File: config.mk
export PLATFORM = ihp-sg13g2
export DESIGN_NAME = timer_sequencer_flat
export DESIGN_NICKNAME = d
export VERILOG_FILES = /design/src/rtl/timer_pkg.sv /design/src/rtl/timer_sequencer_if.sv /design/src/rtl/apb_master_xfer.sv /design/src/rtl/timer_sequencer.sv /design/src/flat_wrapper.sv
export SDC_FILE = /design/constraint.sdc
export NUM_CORES = 1
export LEC_CHECK = 0
export ABC_CLOCK_PERIOD_IN_PS = 1300
export BUFFER_PORTS_ARGS = -buffer_cell sg13g2_buf_2
export CAP_MARGIN = 15
export CORE_ASPECT_RATIO = 0.7
export CORE_UTILIZATION = 40
export DETAILED_ROUTE_END_ITERATION = 6
export PLACE_DENSITY = 0.73
export REMOVE_ABC_BUFFERS = 1
export SLEW_MARGIN = 20
export SYNTH_ARGS = -nofsm -noshare
export SYNTH_HDL_FRONTEND = slang
export SYNTH_SLANG_ARGS = --single-unit
File: constraint.sdc
create_clock -name pclk -period 1.3 [get_ports pclk]
set_input_delay 0.26 -clock pclk [delete_from_list [all_inputs] [get_ports pclk]]
set_output_delay 0.26 -clock pclk [all_outputs]
set_load 0.03 [all_outputs]
File: src/rtl/timer_pkg.sv
// timer_pkg: shared constants for the timer sequencer.
//   - default APB register addresses of the 8-bit timer (TDR/TCR/TSR)
//   - TCR / TSR bit positions
//   - sequencer FSM state encoding
package timer_pkg;

   localparam logic [7:0] DEF_ADDR_TDR = 8'h00;
   localparam logic [7:0] DEF_ADDR_TCR = 8'h01;
   localparam logic [7:0] DEF_ADDR_TSR = 8'h02;

   // TCR fields
   localparam int TCR_LOAD     = 7;
   localparam int TCR_DOWN     = 5;
   localparam int TCR_EN       = 4;
   localparam int TCR_CKS_MSB  = 1;
   localparam int TCR_CKS_LSB  = 0;

   // TSR flags
   localparam int TSR_OVF = 0;
   localparam int TSR_UDF = 1;

   typedef enum logic [3:0] {
      ST_IDLE,
      ST_RD_TSR,
      ST_CLR_TSR,
      ST_WR_TDR,
      ST_LOAD,
      ST_RUN,
      ST_GAP,
      ST_POLL,
      ST_EVT,
      ST_ACK,
      ST_HALT
   } seq_state_e;

endpackage

File: src/rtl/timer_sequencer_if.sv
// timer_sequencer_if: APB bus between the sequencer (master) and the
// timer register block (slave).
//   paddr/pwdata/pwrite/psel/penable : master -> slave
//   prdata/pready/pslverr            : slave  -> master
interface timer_sequencer_if;
   logic [7:0] paddr;
   logic [7:0] pwdata;
   logic       pwrite;
   logic       psel;
   logic       penable;
   logic [7:0] prdata;
   logic       pready;
   logic       pslverr;

   modport master (
      output paddr, pwdata, pwrite, psel, penable,
      input  prdata, pready, pslverr
   );

   modport slave (
      input  paddr, pwdata, pwrite, psel, penable,
      output prdata, pready, pslverr
   );
endinterface

File: src/rtl/apb_master_xfer.sv
// apb_master_xfer: runs one APB transfer per request.
//   i_req/i_wr/i_addr/i_wdata : transfer request (level, sampled when idle)
//   o_done                    : one-cycle pulse after the transfer completes
//   o_rdata/o_slverr          : read data and error, valid with o_done
//   o_p* / i_p*               : registered APB master signals
module apb_master_xfer (
   input  logic       pclk,
   input  logic       preset,
   input  logic       i_req,
   input  logic       i_wr,
   input  logic [7:0] i_addr,
   input  logic [7:0] i_wdata,
   output logic       o_done,
   output logic [7:0] o_rdata,
   output logic       o_slverr,
   output logic       o_psel,
   output logic       o_penable,
   output logic       o_pwrite,
   output logic [7:0] o_paddr,
   output logic [7:0] o_pwdata,
   input  logic [7:0] i_prdata,
   input  logic       i_pready,
   input  logic       i_pslverr
);

   always_ff @(posedge pclk) begin
      if (preset) begin
         o_psel    <= 1'b0;
         o_penable <= 1'b0;
         o_pwrite  <= 1'b0;
         o_paddr   <= 8'h00;
         o_pwdata  <= 8'h00;
         o_done    <= 1'b0;
         o_rdata   <= 8'h00;
         o_slverr  <= 1'b0;
      end else begin
         o_done <= 1'b0;
         if (!o_psel) begin
            // The requester still holds i_req during the done cycle while it
            // moves on; ignoring it then avoids repeating the finished transfer.
            if (i_req && !o_done) begin
               o_psel   <= 1'b1;
               o_pwrite <= i_wr;
               o_paddr  <= i_addr;
               o_pwdata <= i_wdata;
            end
         end else if (!o_penable) begin
            o_penable <= 1'b1;
         end else if (i_pready) begin
            o_psel    <= 1'b0;
            o_penable <= 1'b0;
            o_pwrite  <= 1'b0;
            o_paddr   <= 8'h00;
            o_pwdata  <= 8'h00;
            o_done    <= 1'b1;
            o_rdata   <= i_prdata;
            o_slverr  <= i_pslverr;
         end
      end
   end

endmodule

File: src/rtl/timer_sequencer.sv
// timer_sequencer: programs and runs the 8-bit timer over APB.
//   pclk/preset          : clock, synchronous active-high reset
//   cmd_*                : start command (valid/ready handshake, latched)
//   stop_req             : level request to halt the timer
//   apb                  : APB master port
//   evt_pulse/evt_udf    : one pulse per detected overflow/underflow
//   busy/err             : activity and sticky bus-error status
module timer_sequencer
   import timer_pkg::*;
#(
   parameter int         POLL_GAP = 16,
   parameter logic [7:0] ADDR_TDR = DEF_ADDR_TDR,
   parameter logic [7:0] ADDR_TCR = DEF_ADDR_TCR,
   parameter logic [7:0] ADDR_TSR = DEF_ADDR_TSR
) (
   input  logic               pclk,
   input  logic               preset,
   input  logic               cmd_valid,
   output logic               cmd_ready,
   input  logic [7:0]         cmd_reload,
   input  logic               cmd_down,
   input  logic [1:0]         cmd_cks,
   input  logic               cmd_periodic,
   input  logic               stop_req,
   timer_sequencer_if.master  apb,
   output logic               evt_pulse,
   output logic               evt_udf,
   output logic               busy,
   output logic               err
);

   localparam logic [7:0] GAP_LAST = 8'(POLL_GAP - 1);

   seq_state_e r_state;
   logic [7:0] r_reload;
   logic       r_down;
   logic [1:0] r_cks;
   logic       r_periodic;
   logic [7:0] r_gap_cnt;
   logic       r_cmd_ready, r_busy, r_evt_pulse, r_evt_udf, r_err;

   logic       w_req, w_wr, w_done, w_slverr, w_hit;
   logic [7:0] w_addr, w_wdata, w_rdata;

   assign cmd_ready = r_cmd_ready;
   assign busy      = r_busy;
   assign evt_pulse = r_evt_pulse;
   assign evt_udf   = r_evt_udf;
   assign err       = r_err;

   // Transfer request decoded from the state; GAP/EVT/IDLE issue nothing.
   always_comb begin
      w_req   = 1'b0;
      w_wr    = 1'b0;
      w_addr  = ADDR_TSR;
      w_wdata = 8'h00;
      case (r_state)
         ST_RD_TSR, ST_POLL: w_req = 1'b1;
         ST_CLR_TSR, ST_ACK: begin
            w_req = 1'b1;
            w_wr  = 1'b1;
         end
         ST_WR_TDR: begin
            w_req   = 1'b1;
            w_wr    = 1'b1;
            w_addr  = ADDR_TDR;
            w_wdata = r_reload;
         end
         ST_LOAD: begin
            w_req             = 1'b1;
            w_wr              = 1'b1;
            w_addr            = ADDR_TCR;
            w_wdata[TCR_LOAD] = 1'b1;
         end
         ST_RUN: begin
            w_req                              = 1'b1;
            w_wr                               = 1'b1;
            w_addr                             = ADDR_TCR;
            w_wdata[TCR_DOWN]                  = r_down;
            w_wdata[TCR_EN]                    = 1'b1;
            w_wdata[TCR_CKS_MSB:TCR_CKS_LSB]   = r_cks;
         end
         ST_HALT: begin
            w_req  = 1'b1;
            w_wr   = 1'b1;
            w_addr = ADDR_TCR;
         end
         default: ;
      endcase
   end

   // Only the flag matching the count direction counts as an event.
   assign w_hit = r_down ? w_rdata[TSR_UDF] : w_rdata[TSR_OVF];

   apb_master_xfer u_xfer (
      .pclk      (pclk),
      .preset    (preset),
      .i_req     (w_req),
      .i_wr      (w_wr),
      .i_addr    (w_addr),
      .i_wdata   (w_wdata),
      .o_done    (w_done),
      .o_rdata   (w_rdata),
      .o_slverr  (w_slverr),
      .o_psel    (apb.psel),
      .o_penable (apb.penable),
      .o_pwrite  (apb.pwrite),
      .o_paddr   (apb.paddr),
      .o_pwdata  (apb.pwdata),
      .i_prdata  (apb.prdata),
      .i_pready  (apb.pready),
      .i_pslverr (apb.pslverr)
   );

   always_ff @(posedge pclk) begin
      if (preset) begin
         r_state     <= ST_IDLE;
         r_reload    <= 8'h00;
         r_down      <= 1'b0;
         r_cks       <= 2'b00;
         r_periodic  <= 1'b0;
         r_gap_cnt   <= 8'h00;
         r_cmd_ready <= 1'b1;
         r_busy      <= 1'b0;
         r_evt_pulse <= 1'b0;
         r_evt_udf   <= 1'b0;
         r_err       <= 1'b0;
      end else begin
         r_evt_pulse <= 1'b0;
         case (r_state)
            ST_IDLE: begin
               if (cmd_valid) begin
                  r_reload    <= cmd_reload;
                  r_down      <= cmd_down;
                  r_cks       <= cmd_cks;
                  r_periodic  <= cmd_periodic;
                  r_err       <= 1'b0;
                  r_cmd_ready <= 1'b0;
                  r_busy      <= 1'b1;
                  r_state     <= ST_RD_TSR;
               end
            end
            ST_GAP: begin
               if (stop_req) begin
                  r_state <= ST_HALT;
               end else if (r_gap_cnt == GAP_LAST) begin
                  r_gap_cnt <= 8'h00;
                  r_state   <= ST_POLL;
               end else begin
                  r_gap_cnt <= r_gap_cnt + 8'h01;
               end
            end
            ST_EVT: r_state <= stop_req ? ST_HALT : ST_ACK;
            default: begin
               // Every other state owns one transfer; decide only once it ends.
               if (w_done) begin
                  if (w_slverr) r_err <= 1'b1;
                  if (r_state == ST_HALT) begin
                     // A failed HALT write still ends the run.
                     r_state     <= ST_IDLE;
                     r_cmd_ready <= 1'b1;
                     r_busy      <= 1'b0;
                  end else if (w_slverr || stop_req) begin
                     r_state <= ST_HALT;
                  end else begin
                     case (r_state)
                        ST_RD_TSR:  r_state <= (w_rdata != 8'h00) ? ST_CLR_TSR : ST_WR_TDR;
                        ST_CLR_TSR: r_state <= ST_WR_TDR;
                        ST_WR_TDR:  r_state <= ST_LOAD;
                        ST_LOAD:    r_state <= ST_RUN;
                        ST_RUN: begin
                           r_gap_cnt <= 8'h00;
                           r_state   <= ST_GAP;
                        end
                        ST_POLL: begin
                           if (w_hit) begin
                              r_evt_pulse <= 1'b1;
                              r_evt_udf   <= r_down;
                              r_state     <= ST_EVT;
                           end else begin
                              r_gap_cnt <= 8'h00;
                              r_state   <= ST_GAP;
                           end
                        end
                        ST_ACK:  r_state <= r_periodic ? ST_LOAD : ST_HALT;
                        default: r_state <= ST_HALT;
                     endcase
                  end
               end
            end
         endcase
      end
   end

endmodule

File: src/flat_wrapper.sv
// flat-port wrapper written by rule: the top's interface ports become plain ports
module timer_sequencer_flat import timer_pkg::*;
#(
   parameter int         POLL_GAP = 16,
   parameter logic [7:0] ADDR_TDR = DEF_ADDR_TDR,
   parameter logic [7:0] ADDR_TCR = DEF_ADDR_TCR,
   parameter logic [7:0] ADDR_TSR = DEF_ADDR_TSR
)
  (pclk, preset, cmd_valid, cmd_ready, cmd_reload, cmd_down, cmd_cks, cmd_periodic, stop_req, evt_pulse, evt_udf, busy, err, apb_paddr, apb_pwdata, apb_pwrite, apb_psel, apb_penable, apb_prdata, apb_pready, apb_pslverr);
  timer_sequencer_if apb_i ();
  input  logic pclk;
  input  logic preset;
  input  logic cmd_valid;
  output logic cmd_ready;
  input  logic [7:0] cmd_reload;
  input  logic cmd_down;
  input  logic [1:0] cmd_cks;
  input  logic cmd_periodic;
  input  logic stop_req;
  output logic evt_pulse;
  output logic evt_udf;
  output logic busy;
  output logic err;
  output wire logic [$bits(apb_i.paddr)-1:0] apb_paddr;
  output wire logic [$bits(apb_i.pwdata)-1:0] apb_pwdata;
  output wire logic [$bits(apb_i.pwrite)-1:0] apb_pwrite;
  output wire logic [$bits(apb_i.psel)-1:0] apb_psel;
  output wire logic [$bits(apb_i.penable)-1:0] apb_penable;
  input wire logic [$bits(apb_i.prdata)-1:0] apb_prdata;
  input wire logic [$bits(apb_i.pready)-1:0] apb_pready;
  input wire logic [$bits(apb_i.pslverr)-1:0] apb_pslverr;
  assign apb_paddr = apb_i.paddr;
  assign apb_pwdata = apb_i.pwdata;
  assign apb_pwrite = apb_i.pwrite;
  assign apb_psel = apb_i.psel;
  assign apb_penable = apb_i.penable;
  assign apb_i.prdata = apb_prdata;
  assign apb_i.pready = apb_pready;
  assign apb_i.pslverr = apb_pslverr;
  timer_sequencer #(.POLL_GAP(POLL_GAP), .ADDR_TDR(ADDR_TDR), .ADDR_TCR(ADDR_TCR), .ADDR_TSR(ADDR_TSR)) u_core (.pclk(pclk), .preset(preset), .cmd_valid(cmd_valid), .cmd_ready(cmd_ready), .cmd_reload(cmd_reload), .cmd_down(cmd_down), .cmd_cks(cmd_cks), .cmd_periodic(cmd_periodic), .stop_req(stop_req), .apb(apb_i), .evt_pulse(evt_pulse), .evt_udf(evt_udf), .busy(busy), .err(err));
endmodule
# Word-level counts from Yosys, hierarchy flattened
# Cells that the tools add are included.
[classes]
addsub = 1
eq_ne = 19
mux = 56
bitwise = 9
reduce_logical = 28
[ops]
columns = ["cell", "n"]
rows = [
  ["$mux W8", 12],
  ["$mux W4", 8],
  ["$pmux W8 S2", 2],
  ["$pmux W4 S7", 1],
  ["$mux W1", 23],
  ["$eq A4 B3 Y1 const B", 4],
  ["$reduce_or A8 Y1", 2],
  ["$eq A4 B4 Y1 const B", 3],
  ["$pmux W2 S2", 3],
  ["$pmux W4 S3", 1],
  ["$ne A2 B2 Y1 const B", 5],
  ["$reduce_bool A2 Y1", 5],
  ["$not A1 Y1", 9],
  ["$reduce_and A3 Y1", 3],
  ["$reduce_or A3 Y1", 3],
  ["$add A8 B1 Y8 const B", 1],
  ["$eq A4 B2 Y1 const B", 2],
  ["$eq A8 B4 Y1 const B", 1],
  ["$pmux W1 S2", 4],
  ["$reduce_and A4 Y1", 2],
  ["$reduce_bool A8 Y1", 1],
  ["$reduce_and A7 Y1", 1],
  ["$reduce_and A6 Y1", 1],
  ["$reduce_or A6 Y1", 1],
  ["13 further kinds", 15],
]
[totals]
regBits = 58
output_inout_bits = 24
word_cells = 132

# Depth between registers and ports, before layout
# Gate-level depths: netlist of run 1.
[depth]
depth_word = 7
depth_mapped = 8
depth_no_buf = 5

# Cells and area by module
# Synthesis of run 1 repeated with hierarchy kept, for this count alone.
[hier_totals]
hier_cells = 353
hier_area_um2 = 5704.2
[by_module_without_submodules]
columns = ["mod", "n_inst", "cells_each", "area_each_um2", "seq_area_each_um2"]
rows = [
  ["timer_sequencer", 1, 242, 3390.9, 1420.7],
  ["apb_master_xfer", 1, 111, 2313.4, 1420.7],
]

# Worst setup path before layout of run 1
# OpenSTA, ideal clock, no wires.
[synth_path]
path_kind = "register to register"
from = "reg u_core.r_state[2]"
to = "reg u_core.r_state[3]"
arrival_ps = 1091
required_ps = 1175
slack_ps = 84
path_stages_with_launch = 7
path_buffers = 1
period_less_slack_ps = 1216
path_cell_list = "dfrbpq_1 > buf_8 > nand3b_1 > a21o_1 > a221oi_1 > and4_1 > nor3_1"
[synth_via]
elab_chain_cells = 6
[synth_rtl]
columns = ["element", "line", "source"]
rows = [
  ["from (decl)", "timer_sequencer.sv:34", "seq_state_e r_state;"],
  ["from (signal assigned)", "timer_sequencer.sv:153", "ST_EVT: r_state <= stop_req ? ST_HALT : ST_ACK;"],
  ["from (signal assigned)", "timer_sequencer.sv:167", "ST_RD_TSR: r_state <= (w_rdata != 8'h00) ? ST_CLR_TSR : ST_WR_TDR;"],
  ["from (signal assigned)", "timer_sequencer.sv:185", "ST_ACK: r_state <= r_periodic ? ST_LOAD : ST_HALT;"],
  ["$eq A4 B4 Y1 (tied with other cells)", "timer_sequencer.sv:166", "case (r_state)"],
  ["$pmux W4 S7", "timer_sequencer.sv:166", ""],
  ["$mux W4", "timer_sequencer.sv:163", "end else if (w_slverr || stop_req) begin"],
  ["$mux W4", "timer_sequencer.sv:158", "if (r_state == ST_HALT) begin"],
  ["$mux W4", "timer_sequencer.sv:156", "if (w_done) begin"],
  ["$pmux W4 S3", "timer_sequencer.sv:130", "case (r_state)"],
]
# Parallel ways exist; a longest one is shown, timed or not. The select of a mux whose other input is x is not followed.
# A chain may end at the register's enable or synchronous reset.

# Worst setup path after layout of run 1
[layout_path]
from = "reg u_core.r_state[3]"
to = "reg u_core.r_state[3]"
# Same word-level chain as after synthesis.

==> impl_metrics.toml, run 1 <==
[setup_path]
crit_path_max_fanout = 7
worstSetupEndpointType = "flip-flop"
max_stage_delay_ns = 0.24
cp_data_arrival_time_ns = 1.36
worstSetupStartpointType = "flip-flop"
r2r_setup_slack_ns = 0.07
crit_path_top_delay_cell = "sg13g2_dfrbpq_1"
path_cells = "nand3b_1, a21o_1, a221oi_1, buf_2, and4_1, nor3_1"
critPathRequiredTime_ns = 1.43
setup.worst_path.class = "flip-flop to flip-flop"

[clock_tree]
ctsRootBufferMaster = "sg13g2_buf_4"
cts.reportedPaths.clkPinSlew_ns = 0.05
cts_tree = "built"
clk_path_buf_depth = 2
cts_htree_levels = 3
clock_sink_count = 52
tritoncts.num_buffers = 9
clk-insertion-delay-late_ns = 0.24

[placement]
numPlacedInstances = 470
place_hpwl_um = 8680
portBuffers = 43
gp_congestion = 0.498
placedInstanceArea_um2 = 6170

[route]
drt-metal2-wl_um = 5350
ant_nets = 0
routed_wl_um = 10800
routed-wl-metal3_um = 5170
avgViaCountPerCell = 5.54
drcViolationCount = 0
detailed_route_iter0_violations = 96
detail_route.first_pass.iterations = 4
detailroute.via_count = 2679
wire_per_inst_um = 22.2
detailroute.wirelength.metal4_um = 243

[synth]
synth.avg_cell_area_um2 = 14.9
synthCells = 350
yosys_register_bits = 52
synthesis.area_um2 = 5220
netlist-cell-type-count = 30
synth-seq-area-share_pct = 48.8
yosysWarnings = 1

[sta]
rsz0062_at_grt = "no"
worst_clock_skew_ns = 0.00769
timing.final.max_slew_violations = 0
maximum_achievable_frequency_mhz = 814
totalNegativeSetupSlack_ns = 0
layout_worst_path_cycle_share_pct = 94.5
timing.max_slew.rel_slack_pct = 90.0
final-setup-viol-count = 0
timing.final.hold_violations = 0
worstMarginPinSlew_ns = 0.251
fanout_violations = 0
final_period_minus_worst_setup_slack_ns = 1.23

[finish]
synthToLayoutAreaGrowth_pct = 22.2
fraction_of_final_layout_cells_with_drive_strength_greater_than_1_pct = 14.3
final-instance-count-excl-fill = 484
finish.utilization_pct = 51.8
ant_diodes = 0
final_area_um2 = 6380
final_nets = 508

[global_route]
grt_pass1_vias = 2809
wire_length_of_the_first_global_routing_pass_um = 17000
total_congestion_overflow_after_global_routing = 0
grt_start_max_net_pins = 9
grt_antenna_before_repair = 0
grt.total_usage_pct = 6.55

[hold_path]
hold_path_class = "input pin to flip-flop"

[power_and_ir_drop]
power_per_cell_area_nw_per_um2 = 818
vdd.ir_drop.worst_mv = 9.68
leakage_power_figure_nw = 390
total_power_after_layout_w = 0.00522

[floorplanning]
ioPinCount = 50
placeableCoreArea_um2 = 12300
chipWidth_um = 172
die-area_um2 = 22400
fp-row-count = 24
die_h_um = 131
start_util_pct = 42.4
tapcell.inserted = 0

[job]
number_of_max_cap_violations = 0

[status]
status = "finished, final reports clean"
-- critical path: cells and delay by family, from the launching register on --
kind | cells | cell delay (ns)
AO/OA/AOI/OAI | 2 | 0.39
buffers and inverters | 1 | 0.15
flip-flops | 1 | 0.24
AND/OR/NAND/NOR | 3 | 0.33
-- kinds of logic after synthesis --
kind of cell | after synthesis | share of synthesized area [%]
AO/OA/AOI/OAI | 97 | 18.0
buffers and inverters | 37 | 5.46
other | 2 | 0.278
multiplexers | 2 | 0.695
XOR/XNOR | 1 | 0.278
AND/OR/NAND/NOR | 159 | 26.5
flip-flops | 52 | 48.8
-- state kept, by name, summed over array words and instances, names as in the netlist, 2 cells and up --
| signal | count |
|---|---|
| u_core.r_state | 4 |
| u_core.u_xfer.o_paddr | 2 |
| u_core.r_gap_cnt | 8 |
| u_core.r_reload | 8 |
| u_core.r_cks | 2 |
| u_core.u_xfer.o_pwdata | 8 |
| u_core.u_xfer.o_rdata | 8 |
-- layer usage --
layer / share of wire [%] / global-route usage [%] / vias to the layer above
Metal1: - / - / 1457
Metal2: 50 / 14.7 / 1171
Metal5: 0 / 0 / -
Metal4: 2.3 / 0 / 0
Metal3: 48 / 11.7 / 51
-- worst paths after layout --
check | depth (start not counted) | to | startpoint
hold / removal | 3 | u_core.r_cks[0] | cmd_cks[0]
setup reg to reg | 6 | u_core.r_state[3] | u_core.r_state[3]
setup / recovery | 6 | u_core.r_state[3] | u_core.r_state[3]
hold reg to reg | 2 | u_core.u_xfer.o_pwdata[6] | u_core.u_xfer.o_pwdata[6]
-- where the power goes --
group	switching, W	internal (W)
sequential	0.000135	0.00250
clock	0.000362	0.000265
combinational	0.00116	0.000792
total	0.00166	0.00356
-- synth_stat cells --
cell | count | share of area (%)
sg13g2_nor4_1 | 7 | 1.5
sg13g2_a21oi_1 | 54 | 9.4
sg13g2_or3_1 | 1 | 0.24
sg13g2_and2_1 | 10 | 1.7
sg13g2_o21ai_1 | 25 | 4.3
sg13g2_and3_1 | 1 | 0.24
sg13g2_nor4_2 | 1 | 0.42
sg13g2_tiehi | 1 | 0.14
sg13g2_or4_1 | 4 | 1.1
sg13g2_a221oi_1 | 4 | 1.1
sg13g2_buf_8 | 1 | 0.45
sg13g2_nand3_1 | 19 | 3.3
sg13g2_inv_1 | 8 | 0.83
sg13g2_dfrbpq_1 | 52 | 49
sg13g2_xor2_1 | 1 | 0.28
sg13g2_mux2_1 | 2 | 0.70
sg13g2_nor2b_1 | 8 | 1.4
sg13g2_nand2b_1 | 11 | 1.9
sg13g2_nand3b_1 | 4 | 0.97
sg13g2_and4_1 | 2 | 0.56
sg13g2_a21o_1 | 8 | 1.9
sg13g2_nand4_1 | 1 | 0.21
sg13g2_nand2_1 | 55 | 7.6
sg13g2_tielo | 1 | 0.14
sg13g2_nor3_1 | 8 | 1.4
sg13g2_buf_4 | 2 | 0.56
sg13g2_a22oi_1 | 6 | 1.2
sg13g2_buf_1 | 26 | 3.6
sg13g2_or2_1 | 3 | 0.52
sg13g2_nor2_1 | 24 | 3.3
-- final cells by class --
cell class / count / area [µm²]
multi-input combinational: 259 / 2400
clock buffer: 9 / 131
clock inverter: 4 / 21.8
timing repair buffer: 94 / 813
sequential: 52 / 2550
inverter: 8 / 45.4
fill: 738 / 5950
tie: 58 / 421
-- timing repair --
action | 4_1_cts | 5_1_grt
setup buffers | 0 | 1
setup endpoints to repair | 1 | 19
pin swaps | 0 | 2
resized for setup | 2 | 10
gates cloned | 0 | 0
hold buffers | 0 | 0
-- stage by stage --
step	worst slack [ns]	hold slack [ns]
floorplan	-0.0618	0.269
global route	0.00463	0.166
finish	0.0710	0.189
CTS	0.0363	0.177
detailed placement	0.00209	0.294
global placement	0.0468	0.289
-- layout by cell type, fill, tap and decap left out, drive strengths merged, types with 4 or more instances in the layout --
cell type / count
buf: 103
nand2: 55
a21oi: 54
tiehi: 52
dfrbpq: 52
o21ai: 25
nor2: 24
nand3: 19
inv: 12
nand2b: 11
and2: 10
nor2b: 8
a21o: 8
nor3: 8
nor4: 8
a22oi: 6
tielo: 6
nand3b: 4
or4: 4
a221oi: 4
(Power assumes the default switching activity.)
==> run 2, diff against run 1 <==
--- a/config.mk
+++ b/config.mk
@@ -5,13 +5,13 @@
 export SDC_FILE = /design/constraint.sdc
 export NUM_CORES = 1
 export LEC_CHECK = 0
-export ABC_CLOCK_PERIOD_IN_PS = 1300
+export ABC_CLOCK_PERIOD_IN_PS = 1180
 export BUFFER_PORTS_ARGS = -buffer_cell sg13g2_buf_2
 export CAP_MARGIN = 15
 export CORE_ASPECT_RATIO = 0.7
 export CORE_UTILIZATION = 40
 export DETAILED_ROUTE_END_ITERATION = 6
-export PLACE_DENSITY = 0.73
+export PLACE_DENSITY = 0.7
 export REMOVE_ABC_BUFFERS = 1
 export SLEW_MARGIN = 20
 export SYNTH_ARGS = -nofsm -noshare
==> constraint.sdc (replaced) <==
create_clock -name pclk -period 1.18 [get_ports pclk]
set_input_delay 0.236 -clock pclk [delete_from_list [all_inputs] [get_ports pclk]]
set_output_delay 0.236 -clock pclk [all_outputs]
set_load 0.03 [all_outputs]
==> run 2 against run 1 <==
The flow now finishes with violations (negative setup slack). Setup slack lost 0.079 ns. Global-route usage grew 0.42 points. Sequential share of layout area is 2.3 points lower. Via count increased by 8.7%. Critical endpoint unchanged. Largest cell class unchanged.
==> impl_metrics.toml, run 2 (synthesized netlist as in run 1, its figures left out) <==
[clock_tree]
cts_tree = "built"
clk-insertion-delay-late_ns = 0.25
cts.reportedPaths.clkPinSlew_ns = 0.05
clock_sink_count = 52
tritoncts.num_buffers = 9
cts-hold-fix-buffers = 0
clk_path_buf_depth = 2
cts_htree_levels = 3
ctsRootBufferMaster = "sg13g2_buf_4"

[power_and_ir_drop]
p_int_w = 0.00420
vdd.ir_drop.worst_mv = 14.9
share_comb_of_total_power_pct = 42.0
seq_power_share_pct = 46.7
total_power_after_layout_w = 0.00622
power_per_cell_area_nw_per_um2 = 917
pwr-share-clk_pct = 11.3
leakage_power_figure_nw = 369
switching_share_pct = 32.5
total_switching_power_w = 0.00203

[finish]
ant_diodes = 0
final_nets = 545
commonest_cells_after_routing_fill_and_taps_aside = "sg13g2_buf_1, sg13g2_buf_2, sg13g2_nand2_1, sg13g2_a21oi_1, sg13g2_tiehi"
synthToLayoutAreaGrowth_pct = 30.0
fraction_of_final_layout_cells_with_drive_strength_greater_than_1_pct = 18.2
number_of_fillers_in_the_final_layout = 730
final-instance-count-excl-fill = 521
final_area_um2 = 6790
layout.cells.most_common = "sg13g2_buf_1"

[floorplanning]
start_util_pct = 42.4
chipWidth_um = 172
tapcell.inserted = 0
ioPinCount = 50
fp-row-count = 24
die_h_um = 131
placeableCoreArea_um2 = 12300
die-area_um2 = 22400

[route]
detailroute.wirelength.metal4_um = 424
detailed_route_iter0_violations = 120
detail_route.first_pass.iterations = 4
routed-wl-metal3_um = 5490
routed_wl_um = 11700
avgViaCountPerCell = 5.59
detailroute.via_count = 2912
ant_nets = 0
drt-metal2-wl_um = 5790
drcViolationCount = 0
wire_per_inst_um = 22.5

[setup_path]
path_delay_family = "simple AND/OR/NAND/NOR gates"
path_buf_inv = 3
setup.worst_path.class = "flip-flop to flip-flop"
max_stage_delay_ns = 0.21
worstSetupEndpointType = "flip-flop"
crit_path_top_delay_cell = "sg13g2_dfrbpq_2"
path_cells = "buf_2, or2_1, a21o_1, a221oi_1, buf_2, buf_1, and4_1, nor3_2"
critPathRequiredTime_ns = 1.31
worstSetupStartpointType = "flip-flop"
cp_data_arrival_time_ns = 1.32
crit_path_max_fanout = 4
cpMostUsedCell = "sg13g2_buf_2"

[global_route]
grt_start_max_net_pins = 9
grt.total_usage_pct = 6.97
grt_antenna_before_repair = 0
grt_pass1_vias = 2972
wire_length_of_the_first_global_routing_pass_um = 18100
total_congestion_overflow_after_global_routing = 0

[sta]
timing.final.max_slew_violations = 0
fanout_violations = 0
rsz0062_at_grt = "yes"
maximum_achievable_frequency_mhz = 842
totalNegativeSetupSlack_ns = -0.00832
final_critical_path_setup_slack_ns = -0.00832
worst_clock_skew_ns = 0.00904
timing.final.hold_violations = 0
final-setup-viol-count = 1
worstMarginPinSlew_ns = 0.253
timing.max_slew.rel_slack_pct = 89.9
layout_worst_path_cycle_share_pct = 101
final_period_minus_worst_setup_slack_ns = 1.19

[placement]
place_hpwl_um = 9010
portBuffers = 43
numPlacedInstances = 492
placedInstanceArea_um2 = 6360
gp_congestion = 0.486
detailedPlace.worstSlack_ns = -0.0526

[hold_path]
hold_path_class = "input pin to flip-flop"

[status]
violations = "negative setup slack"
status = "finished, violations left"

[job]
number_of_max_cap_violations = 0
-- run 2: changes by cell type in the layout (fill, tap and decap cells not counted), sizes merged --
| cell | previous run | this run |
|---|---|---|
| buf | 103 | 140 |
-- run 2: cell type report --
cell class	count	area [µm²]	area share (%)
Clock buffer	9	131	1.92
Sequential cell	52	2550	37.6
Timing Repair Buffer	131	1160	17.1
Inverter	8	43.5	0.642
Clock inverter	4	21.8	0.321
Tie cell	58	421	6.20
Multi-Input combinational cell	259	2450	36.2
-- run 2: final timing paths --
kind                            cells past startpoint                        end  slack, ns                       from
worst max-delay path                                8          u_core.r_state[3]     -0.008          u_core.r_state[2]
worst min-delay path                                3          u_core.r_periodic       0.15               cmd_periodic
worst max register to register                      8          u_core.r_state[3]     -0.008          u_core.r_state[2]
worst min register to register                      2  u_core.u_xfer.o_pwdata[3]       0.30  u_core.u_xfer.o_pwdata[3]
-- run 2: metal layers --
layer | up-vias | part of all wire (%) | global-route usage, %
Metal5 | - | 0.0085 | 0
Metal4 | 2 | 3.6 | 0
Metal3 | 92 | 47 | 12.2
Metal2 | 1282 | 49 | 15.9
Metal1 | 1536 | - | -
-- run 2: power by group through the flow --
stage                     clock network (W)  logic [W]  registers [W]
after floorplan                           0    0.00111        0.00310
after global placement                    0    0.00221        0.00291
after detailed placement                  0    0.00224        0.00292
after global routing               0.000795    0.00285        0.00293
after CTS                          0.000731    0.00233        0.00289
final                              0.000702    0.00262        0.00291
-- run 2: what timing repair did --
item	4_1_cts	5_1_grt
setup endpoints to repair	28	36
pin swaps	5	17
setup buffers	9	9
resized for setup	9	26
cloned	0	0
-- run 2: worst register-to-register path, stage by stage, from the launching register on --
cell,delay (ns)
sg13g2_dfrbpq_2,0.21
sg13g2_buf_2,0.09
sg13g2_or2_1,0.11
sg13g2_a21o_1,0.13
sg13g2_a221oi_1,0.15
sg13g2_buf_2,0.12
sg13g2_buf_1,0.08
sg13g2_and4_1,0.15
sg13g2_nor3_2,0.04
-- run 2: stage by stage --
step | hold WS (ns) | util [%]
global placement | 0.280 | 51.6
CTS | 0.146 | 53.7
global route | 0.128 | 55.1
detailed placement | 0.294 | 51.6
finish | 0.151 | 55.1
floorplan | 0.269 | -
==> run 3, diff against run 2 <==
--- a/config.mk
+++ b/config.mk
@@ -17,3 +17,4 @@
 export SYNTH_ARGS = -nofsm -noshare
 export SYNTH_HDL_FRONTEND = slang
 export SYNTH_SLANG_ARGS = --single-unit
+export TNS_END_PERCENT = 30
==> run 3 against run 2 <==
The flow still finishes with violations (negative setup slack). Clock-buffer cell count stayed put. Via count is 0.14% higher. Setup slack got worse by 0.048 ns. Wire length down 0.13%. Global-route usage is 0.057 points lower. Die area did not move. Critical path type unchanged. Critical endpoint unchanged.
==> impl_metrics.toml, run 3 (synthesized netlist as in run 1, its figures left out) <==
[route]
detail_route.first_pass.iterations = 4
drcViolationCount = 0
avgViaCountPerCell = 5.60
wire_per_inst_um = 22.4
detailroute.wirelength.metal4_um = 297
detailed_route_iter0_violations = 135
ant_nets = 0
drt-metal2-wl_um = 5850
routed_wl_um = 11700
routed-wl-metal3_um = 5540
detailroute.via_count = 2916

[sta]
layout_worst_path_cycle_share_pct = 105
maximum_achievable_frequency_mhz = 809
final-setup-viol-count = 7
worst_clock_skew_ns = 0.0109
rsz0062_at_grt = "yes"
fanout_violations = 0
worstMarginPinSlew_ns = 0.264
timing.max_slew.rel_slack_pct = 89.5
fin_worst_hold_slack_ns = 0.154
final_critical_path_setup_slack_ns = -0.0559
timing.final.hold_violations = 0
final_period_minus_worst_setup_slack_ns = 1.24
timing.final.max_slew_violations = 0

[finish]
ant_diodes = 0
fraction_of_final_layout_cells_with_drive_strength_greater_than_1_pct = 19.0
commonest_cells_after_routing_fill_and_taps_aside = "sg13g2_buf_2, sg13g2_buf_1, sg13g2_nand2_1, sg13g2_a21oi_1, sg13g2_tiehi"
final_nets = 545
layout.cells.most_common = "sg13g2_buf_2"
final_area_um2 = 6830
synthToLayoutAreaGrowth_pct = 30.9
finish.utilization_pct = 55.4

[global_route]
grt_pass1_vias = 2951
grt_antenna_before_repair = 0
wire_length_of_the_first_global_routing_pass_um = 17900
grt_start_max_net_pins = 9
grt.total_usage_pct = 6.91
total_congestion_overflow_after_global_routing = 0

[hold_path]
hold_path_class = "input pin to flip-flop"

[setup_path]
setup.worst_path.class = "flip-flop to flip-flop"
critPathRequiredTime_ns = 1.30
worstSetupStartpointType = "flip-flop"
crit_path_top_delay_cell = "sg13g2_a221oi_1"
crit_path_max_fanout = 4
worstSetupEndpointType = "flip-flop"
path_cells = "buf_2, or2_1, a21o_1, a221oi_1, buf_1, and4_1, nor3_1"
cp_data_arrival_time_ns = 1.36
max_stage_delay_ns = 0.27

[clock_tree]
cts_htree_levels = 3
cts.reportedPaths.clkPinSlew_ns = 0.05
ctsRootBufferMaster = "sg13g2_buf_4"
clk-insertion-delay-late_ns = 0.25
cts_tree = "built"
cts-hold-fix-buffers = 0
tritoncts.num_buffers = 9
clock_sink_count = 52
clk_path_buf_depth = 2

[placement]
placedInstanceArea_um2 = 6360
portBuffers = 43
place_hpwl_um = 9010
gp_congestion = 0.486

[power_and_ir_drop]
leakage_power_figure_nw = 367
vdd.ir_drop.worst_mv = 15.2
power_per_cell_area_nw_per_um2 = 910

[job]
number_of_max_cap_violations = 0

[floorplanning]
die-area_um2 = 22400
ioPinCount = 50
fp-row-count = 24
placeableCoreArea_um2 = 12300
start_util_pct = 42.4
chipWidth_um = 172
tapcell.inserted = 0
die_h_um = 131

[status]
status = "finished, violations left"
violations = "negative setup slack"
run 3: final timing paths:
kind / start / end / slack, ns / cells after the start
max: u_core.r_state[2] / u_core.r_state[3] / -0.06 / 7
min reg2reg: u_core.u_xfer.o_rdata[5] / u_core.u_xfer.o_rdata[5] / 0.30 / 2
min: cmd_reload[1] / u_core.r_reload[1] / 0.15 / 3
max reg2reg: u_core.r_state[2] / u_core.r_state[3] / -0.06 / 7
run 3: final cells by class:
class,instances,area (µm²)
clock buffers,9,131
clock inverters,4,21.8
fillers,725,5490
inverters,8,43.5
multi-input cells,259,2450
flip-flops and latches,52,2550
tie cells,58,421
repair buffers,131,1210
run 3: power breakdown:
part           switching (W)  total (W)  internal (W)
Sequential          0.000149    0.00291       0.00276
Clock               0.000412   0.000704      0.000292
Combinational        0.00145    0.00260       0.00114
run 3: what timing repair did:
action | CTS | global route
setup buffers | 6 | 10
endpoints found under the setup margin | 28 | 36
resized for setup | 6 | 36
pin swaps | 8 | 17
run 3: per-stage QoR:
| step | setup TNS, ns | instances | setup WS, ns | power (W) |
|---|---|---|---|---|
| 2_1_floorplan | -1.36 | 377 | -0.182 | 0.00422 |
| 3_3_place_gp | 0 | 492 | 0.0206 | 0.00512 |
| 3_5_place_dp | -0.410 | 492 | -0.0526 | 0.00516 |
| 4_1_cts | -0.0426 | 511 | -0.0278 | 0.00592 |
| 5_1_grt | -1.08 | 521 | -0.126 | 0.00656 |
| 6_report | -0.191 | 521 | -0.0559 | 0.00621 |
run 3: critical path, delay by kind of cell, from the launching register on:
kind | cells | cell delay [ns]
buf+inv | 2 | 0.23
simple gates | 3 | 0.29
compound gates | 2 | 0.40
flops | 1 | 0.21
run 3: per-layer routing:
layer,part of all wire (%),up-vias,global-route usage (%)
Metal1,-,1534,-
Metal2,50,1309,15.6
Metal3,47,73,12.2
Metal4,2.5,0,0
Metal5,0,-,0
